`src/rtl/stepper_pkg.sv`:
```
// Shared types and constants for the stepper move controller.
// The phase table walks the 8-entry half-step sequence; full steps skip every other entry.
package stepper_pkg;

  typedef enum logic [1:0] {
    S_IDLE,
    S_RUN,
    S_DONE
  } state_t;

  localparam int PH_W = 3;

  // Coil pattern {A,B,C,D} per phase index.
  // Even entries drive one coil; odd entries drive two.
  localparam logic [3:0] PHASE_TBL [8] = '{
    4'b1000, 4'b1100, 4'b0100, 4'b0110,
    4'b0010, 4'b0011, 4'b0001, 4'b1001
  };

endpackage

```
`src/rtl/step_timer.sv`:
```
// Step-rate divider: emits a one-cycle tick every i_period enabled clocks.
// The count is held at zero while cleared, so the first tick follows a clear by exactly i_period cycles.
module step_timer #(
  parameter int DIV_W = 16
) (
  input  logic             clk,
  input  logic             rst_n,
  input  logic             i_clr,
  input  logic             i_en,
  input  logic [DIV_W-1:0] i_period,
  output logic             o_tick
);

  logic [DIV_W-1:0] r_cnt;
  logic             w_term;

  // i_period is never zero here; the caller clamps it to at least 1.
  assign w_term = (r_cnt == i_period - DIV_W'(1));
  assign o_tick = i_en & w_term;

  always_ff @(posedge clk or negedge rst_n) begin
    if (!rst_n)      r_cnt <= '0;
    else if (i_clr)  r_cnt <= '0;
    else if (i_en)   r_cnt <= w_term ? '0 : r_cnt + DIV_W'(1);
  end

endmodule

```
`src/rtl/stepper_ctrl.sv`:
```
// Stepper move controller: accepts a move on a start edge and steps the coils at a programmed rate.
// The rotor phase index survives between moves so consecutive moves stay mechanically continuous.
module stepper_ctrl
  import stepper_pkg::*;
#(
  parameter int CNT_W = 16,
  parameter int DIV_W = 16
) (
  input  logic             clk,
  input  logic             rst_n,
  input  logic             i_start,
  input  logic             i_dir,
  input  logic             i_half,
  input  logic [CNT_W-1:0] i_steps,
  input  logic [DIV_W-1:0] i_period,
  input  logic             i_abort,
  output logic             o_ready,
  output logic             o_done,
  output logic             o_aborted,
  output logic [CNT_W-1:0] o_remaining,
  output logic [3:0]       o_coil
);

  state_t            r_state;
  logic              r_start_d;
  logic              r_dir;
  logic              r_half;
  logic [DIV_W-1:0]  r_period;
  logic [CNT_W-1:0]  r_rem;
  logic [PH_W-1:0]   r_idx;
  logic [3:0]        r_coil;
  logic              r_ready;
  logic              r_done;
  logic              r_aborted;

  logic              w_accept;
  logic              w_tick;
  logic [PH_W-1:0]   w_delta;
  logic [PH_W-1:0]   w_idx_nxt;

  assign w_accept  = i_start & ~r_start_d & r_ready;
  assign w_delta   = r_half ? PH_W'(1) : PH_W'(2);
  assign w_idx_nxt = r_dir ? r_idx + w_delta : r_idx - w_delta;

  step_timer #(.DIV_W(DIV_W)) u_timer (
    .clk      (clk),
    .rst_n    (rst_n),
    .i_clr    (r_state != S_RUN),
    .i_en     (r_state == S_RUN),
    .i_period (r_period),
    .o_tick   (w_tick)
  );

  always_ff @(posedge clk or negedge rst_n) begin
    if (!rst_n) begin
      r_state   <= S_IDLE;
      r_start_d <= 1'b1;
      r_dir     <= 1'b0;
      r_half    <= 1'b0;
      r_period  <= DIV_W'(1);
      r_rem     <= '0;
      r_idx     <= '0;
      r_coil    <= PHASE_TBL[0];
      r_ready   <= 1'b1;
      r_done    <= 1'b0;
      r_aborted <= 1'b0;
    end else begin
      r_start_d <= i_start;
      r_done    <= 1'b0;
      unique case (r_state)
        S_IDLE: begin
          if (w_accept) begin
            r_dir     <= i_dir;
            r_half    <= i_half;
            r_period  <= (i_period == '0) ? DIV_W'(1) : i_period;
            r_rem     <= i_steps;
            r_aborted <= 1'b0;
            r_ready   <= 1'b0;
            if (i_steps == '0) begin
              r_state <= S_DONE;
              r_done  <= 1'b1;
            end else begin
              r_state <= S_RUN;
            end
          end
        end
        S_RUN: begin
          // Abort beats a coincident tick: no step is issued and remaining stays put.
          if (i_abort) begin
            r_state   <= S_DONE;
            r_done    <= 1'b1;
            r_aborted <= 1'b1;
          end else if (w_tick) begin
            r_idx  <= w_idx_nxt;
            r_coil <= PHASE_TBL[w_idx_nxt];
            r_rem  <= r_rem - CNT_W'(1);
            if (r_rem == CNT_W'(1)) begin
              r_state <= S_DONE;
              r_done  <= 1'b1;
            end
          end
        end
        S_DONE: begin
          r_state <= S_IDLE;
          r_ready <= 1'b1;
        end
        default: begin
          r_state <= S_IDLE;
          r_ready <= 1'b1;
        end
      endcase
    end
  end

  assign o_ready     = r_ready;
  assign o_done      = r_done;
  assign o_aborted   = r_aborted;
  assign o_remaining = r_rem;
  assign o_coil      = r_coil;

endmodule

```
`config.mk`:
```
export PLATFORM = asap7
export DESIGN_NAME = stepper_ctrl
export DESIGN_NICKNAME = d
export VERILOG_FILES = /design/src/rtl/stepper_pkg.sv /design/src/rtl/step_timer.sv /design/src/rtl/stepper_ctrl.sv
export SDC_FILE = /design/constraint.sdc
export NUM_CORES = 1
export LEC_CHECK = 0
export ABC_AREA = 1
export BUFFER_PORTS_ARGS = -buffer_cell BUFx2_ASAP7_75t_R
export CORE_MARGIN = 1
export CORE_UTILIZATION = 30
export CORNER = BC
export CTS_CLUSTER_SIZE = 10
export DETAILED_ROUTE_END_ITERATION = 12
export GPL_TIMING_DRIVEN = 1
export HOLD_SLACK_MARGIN = 15.0
export PLACE_DENSITY = 0.46
export REMOVE_ABC_BUFFERS = 1
export SYNTH_ARGS = -nofsm -noshare
export SYNTH_HDL_FRONTEND = slang
export SYNTH_HIERARCHICAL = 1
export SYNTH_MINIMUM_KEEP_SIZE = 0
export SYNTH_SLANG_ARGS = --single-unit
```
`constraint.sdc`:
```
# times in ps, capacitances in fF
create_clock -name clk -period 1060 [get_ports clk]
set_clock_uncertainty 15 [all_clocks]
set_input_delay 212 -clock clk [delete_from_list [all_inputs] [get_ports clk]]
set_output_delay 212 -clock clk [all_outputs]
set_load 5 [all_outputs]
```
Yosys cells after proc, flatten, opt, wreduce, memory -nomap -nowiden. Memory sizes are Yosys's and may differ from the RTL's. A register that Yosys moved wholly into a read port is not among the register bits. Cells that the tools add are included. Widths: inputs -> output; s select.

Equality and inequality tests: 10. Bitwise operators: 7. Muxes and demuxes: 26. Reduce and logical (&&, ||, !) cells: 12. Add/sub/neg operators: 5.

Operators by type and width (count): $mux 16 (7); $logic_not 16->1 (2); $pmux 16 s2 (1); $sub 16x1->16 const B (2); $add 16x1->16 const B (1); $eq 16x1->1 const B (1); $eq 16x16->1 (1); $mux 2 (6); $reduce_and 3->1 (3); $ne 2x2->1 const B (4); $mux 1 (7); $ne 3x3->1 const B (2); $pmux 1 s2 (3); $not 3->4 (1); $pmux 2 s2 (1); $reduce_and 2->1 (2); $reduce_and 4->1 (1); $reduce_bool 2->1 (2); $add 3x2->3 (1); $and 1x1->1 (3); $mux 3 (1); $not 1->1 (3); $sub 3x2->3 (1); $eq 2x1->1 const B (1); other kinds (3) (3).

Memories: 1. Bits in registers: 59. Bits in read-only memories: 32.

Memory list: (name not given) (depth 8, width 4, rd ports 1, clocked after memory_dff 1, write ports 0, line stepper_ctrl.sv:95) `r_coil <= PHASE_TBL[w_idx_nxt];`.

Logic depth before layout (Yosys ltp).
Word-level depth: 6. Gate-level depth with buffers: 19. Mapped depth without buffers: 17.

By module. Netlist, hierarchy kept.

Modules (own cells, without submodules): stepper_ctrl (cells an instance 317, seq. area each 17.817 um2, area each 41.728 um2, times used 1); step_timer (cells an instance 241, seq. area each 6.065 um2, area each 29.408 um2, times used 1).

Worst setup path after synthesis. OpenSTA, ideal clock, no wires.

Path kind: reg2reg. Start point: register r_period[3]. End point: register r_rem[5] (netlist: o_remaining[5]). Buffers on the path: 1. Setup slack: 696.4 ps. Library setup time: 14.8 ps. Arrival: 333.8 ps. Clock period less this slack: 363.6 ps. Cell stages (with the launch flop): 16. Path through: DFFASRHQNx1 > INVx1 > NOR2x1 > NAND2x1 > NOR2x2 > NAND2x2 > XOR2x2 > NOR3x2 > NAND3x2 > BUFx6f > NOR3x1 > NAND2x2 > AOI21x1 > INVx2 > NOR2x1 > NOR2x2.

Word-level cells in the longest chain between the ends: 5.

Ends and longest elaborated chain: from (decl) (line stepper_ctrl.sv:28) `logic [DIV_W-1:0] r_period;`; from (signal assigned) (line stepper_ctrl.sv:75) `r_period <= (i_period == '0) ? DIV_W'(1) : i_period;`; $sub 16x1->16 (line step_timer.sv:18) `assign w_term = (r_cnt == i_period - DIV_W'(1));`; $eq 16x16->1 (line step_timer.sv:18); $and 1x1->1 (line step_timer.sv:19) `assign o_tick = i_en & w_term;`; named net w_tick (line stepper_ctrl.sv:37) `logic w_tick;`; $ne 2x2->1 (no source line); $reduce_and 4->1 (no source line); to (signal assigned) (line stepper_ctrl.sv:76) `r_rem <= i_steps;`; to (signal assigned) (line stepper_ctrl.sv:96) `r_rem <= r_rem - CNT_W'(1);`; to (decl) (line stepper_ctrl.sv:29) `logic [CNT_W-1:0] r_rem;`.

The timed path passes the listed nets, and every way through them passes these cells. A chain may end at the register's enable or synchronous reset.

Final worst setup path.
Start point: register r_period[1]. End point: register r_rem[5] (netlist: o_remaining[5]).

The elaborated chain is that of the path after synthesis.

==> out/results.txt <==
final core occ = 35.4%
Crit path max-delay family = simple AND/OR/NAND/NOR gates
Cell Area, Synth = 71.1 sq um
commonest non-fill, non-tap cell in the layout = INVx1
Cell variety after synth = 36
drt pass-1 iters = 2
Clock Power Share = 13.7%
cells on worst reg2reg path = 15
Crit Reg-Reg Startpoint = r_period[1]
fin nets = 716
Main synth FF type = DFFASRHQNx1
share of layout cells above drive strength 1 = 22.7%
Tmin final = 452 ps
Clk Latency, worst-skew pair = 48 ps
VDD IR max = 1460 uV
Worst Path Max Fanout = 17
CTS tree = built
Area contributors post-synth = DFFASRHQNx1 (34%), NAND2x1 (9.0%), OAI21x1 (7.5%)
I/O pin total = 61
Switching Share = 50.5%
YS warnings = 33
Slew headroom = 56.0%
crit path DAT = 472 ps
WP buf/inv = 3
Synth Instances = 558
f_max = 2210 MHz
core area = 232 sq um
Root Buffer = BUFx4
Async S/R FF share, synth = 100%
Critical Path Start Type = flop
share of the synthesized area in the top cell type = 33.6%
DR WL M4 = 69 um
GPL Wtd Cong = 0.533
drt via density = 6.15
Die Span Y = 17.4 um
1st-iter DRT viols = 78
critical path cell sequence = INVx1, NOR2x2, NAND2x2, NOR2x2, NAND2x2, XOR2x2, NOR3x2, NAND3x2, NOR3x1, NAND2x2, AOI21x1, BUFx12f, INVx2, NOR2x1, NOR2x2
first-pass GRT wire length = 2370 um
area of the die = 303 sq um
#FFs+latches synth = 63
crit-path max cell delay = 45 ps
Starting Density = 30.7%
endpoint class of the critical path = flop
WL M3 = 734 um
Diodes inserted = 0
hold_sp = o_coil[3]
Pwr Density = 6770 mW/mm^2
Sequential Power Share = 25.5%
status = finished clean
commonest cells after routing, fill and taps aside = INVx1 (90), NAND2x1 (73), DFFASRHQNx1 (63), TIEHIx1 (63), BUFx2 (60)
# fillers = 1,194
leading area contributor after synthesis = DFFASRHQNx1
Critical Path Source = r_period[1]
H-tree depth = 3
post-DP HPWL = 1110 um
Syn Area/Cell = 0.127 sq um
hold_buf cts = 0
vias in the first global route = 4,846
Final TNS setup = 0 ps
Setup Buffers After CTS = 0
WP data required = 1080 ps
setup violators final = 0
clock sinks = 63
Area Growth Syn to Fin = 15.2%
DRT M2 WL = 608 um
CP Class = flop to flop
Net Switching = 0.000280 W
register area share after synthesis = 33.6%
Global Route Usage Sum = 6.12%
Final Hold Violating Endpoints = 0
Vias = 4,887
Max Buffers Root-to-Sink = 2
Post-CTS Resized = 0
P_leak = 41.4 nW
Pwr Total = 0.000555 W
Clock transition at path regs = 19 ps
# DRC = 0
unrepaired setup endpoints after global routing = no
Max Cap Violations = 0
Slew @ Worst Pin = 141 ps
internal power = 0.000275 W
total CTS buffers = 9
post-placement setup slack = 573 ps
gr ovfl total = 0
Stages on worst setup path = 15
hold path depth = 1
fin worst setup slack = 608 ps
IO Port Bufs = 60
Crit-path slowest cell = NAND3x2
Hold Path Class = flop to flop
Slew Limit Fails = 0
Die X-Extent = 17.4 um
antenna-violating nets left = 0
Final period util = 42.6%
drt total wl = 1460 um
Comb pwr share = 60.8%
largest net degree at the start of global routing = 37
# rows = 56
routed len/inst = 1.84 um
==> worst paths after layout <==
check | endpoint | slack, ps
max | o_remaining[5] | 608
min | o_coil[3] | 25
max reg2reg | o_remaining[5] | 608
min reg2reg | o_coil[3] | 25
max in group asynchronous | r_half | 791
min in group asynchronous | u_timer/r_cnt[4] | 160
==> power groups by stage <==
| stage | sequential, W | combinational, W | clock [W] |
|---|---|---|---|
| after floorplan | 0.000141 | 0.000292 | 0 |
| after global placement | 0.000144 | 0.000338 | 0 |
| after detailed placement | 0.000144 | 0.000340 | 0 |
| after CTS | 0.000142 | 0.000342 | 0.0000771 |
| after global routing | 0.000144 | 0.000355 | 0.0000802 |
| final | 0.000142 | 0.000338 | 0.0000759 |
==> per-layer routing <==
| layer | global-route usage, % | vias to the layer above | share of wire (%) |
|---|---|---|---|
| M1 | - | 1943 | - |
| M2 | 13.7 | 2747 | 42 |
| M3 | 12.5 | 153 | 50 |
| M4 | 1.58 | 44 | 4.7 |
| M5 | 2.04 | 0 | 3.3 |
| M6 | 0 | 0 | 0 |
| M7 | 0 | - | 0 |
==> cell families after synthesis <==
logic type / after synthesis / share of synthesized area, %
fa+ha+maj: 1 / 0.287
simple gates: 238 / 34.4
flops: 63 / 33.6
xor+xnor: 22 / 4.98
buf+inv: 111 / 8.36
other cells: 2 / 0.123
compound gates: 121 / 18.3
==> cell type report <==
class / count / area [sq um] / share of cell area [%]
Clock buffer: 11 / 1.39 / 1.69
Clock inverter: 5 / 0.452 / 0.551
Inverter: 96 / 4.30 / 5.25
Multi-Input combinational cell: 382 / 41.2 / 50.3
Sequential cell: 63 / 23.9 / 29.1
Tap cell: 112 / 3.27 / 3.98
Tie cell: 63 / 2.76 / 3.36
Timing Repair Buffer: 62 / 4.72 / 5.76
==> cell usage after synthesis (2+ instances only) <==
cell type	n
AND2x2	14
AND3x1	37
AO21x1	40
AOI21x1	20
AOI22x1	2
BUFx2	7
BUFx3	2
BUFx6f	4
DFFASRHQNx1	63
INVx1	90
INVx2	5
NAND2x1	73
NAND2x2	16
NAND3x1	15
NAND3x2	2
NOR2x1	54
NOR2x2	7
NOR3x1	6
OA21x2	8
OAI21x1	46
OAI22x1	2
OR4x1	11
TIEHIx1	2
XNOR2x2	4
XOR2x2	17
==> registers in the layout, indices dropped and copies added (netlist names) <==
signal	cells
o_done	1
r_start_d	1
o_aborted	1
r_period	16
o_coil	4
r_idx	3
r_dir	1
r_state	2
u_timer/r_cnt	16
o_ready	1
r_half	1
o_remaining	16
==> metrics by stage <==
| step | instances | hold WS [ps] | cell area [sq um] |
|---|---|---|---|
| final | 794 | 24.6 | 82.0 |
| after global routing | 794 | 25.4 | 82.0 |
| after CTS | 794 | 24.4 | 82.0 |
| after detailed placement | 778 | 24.0 | 80.1 |
| after global placement | 777 | 24.1 | 79.9 |
| after floorplan | 604 | 22.9 | 72.2 |
(Power assumes the default switching activity.)
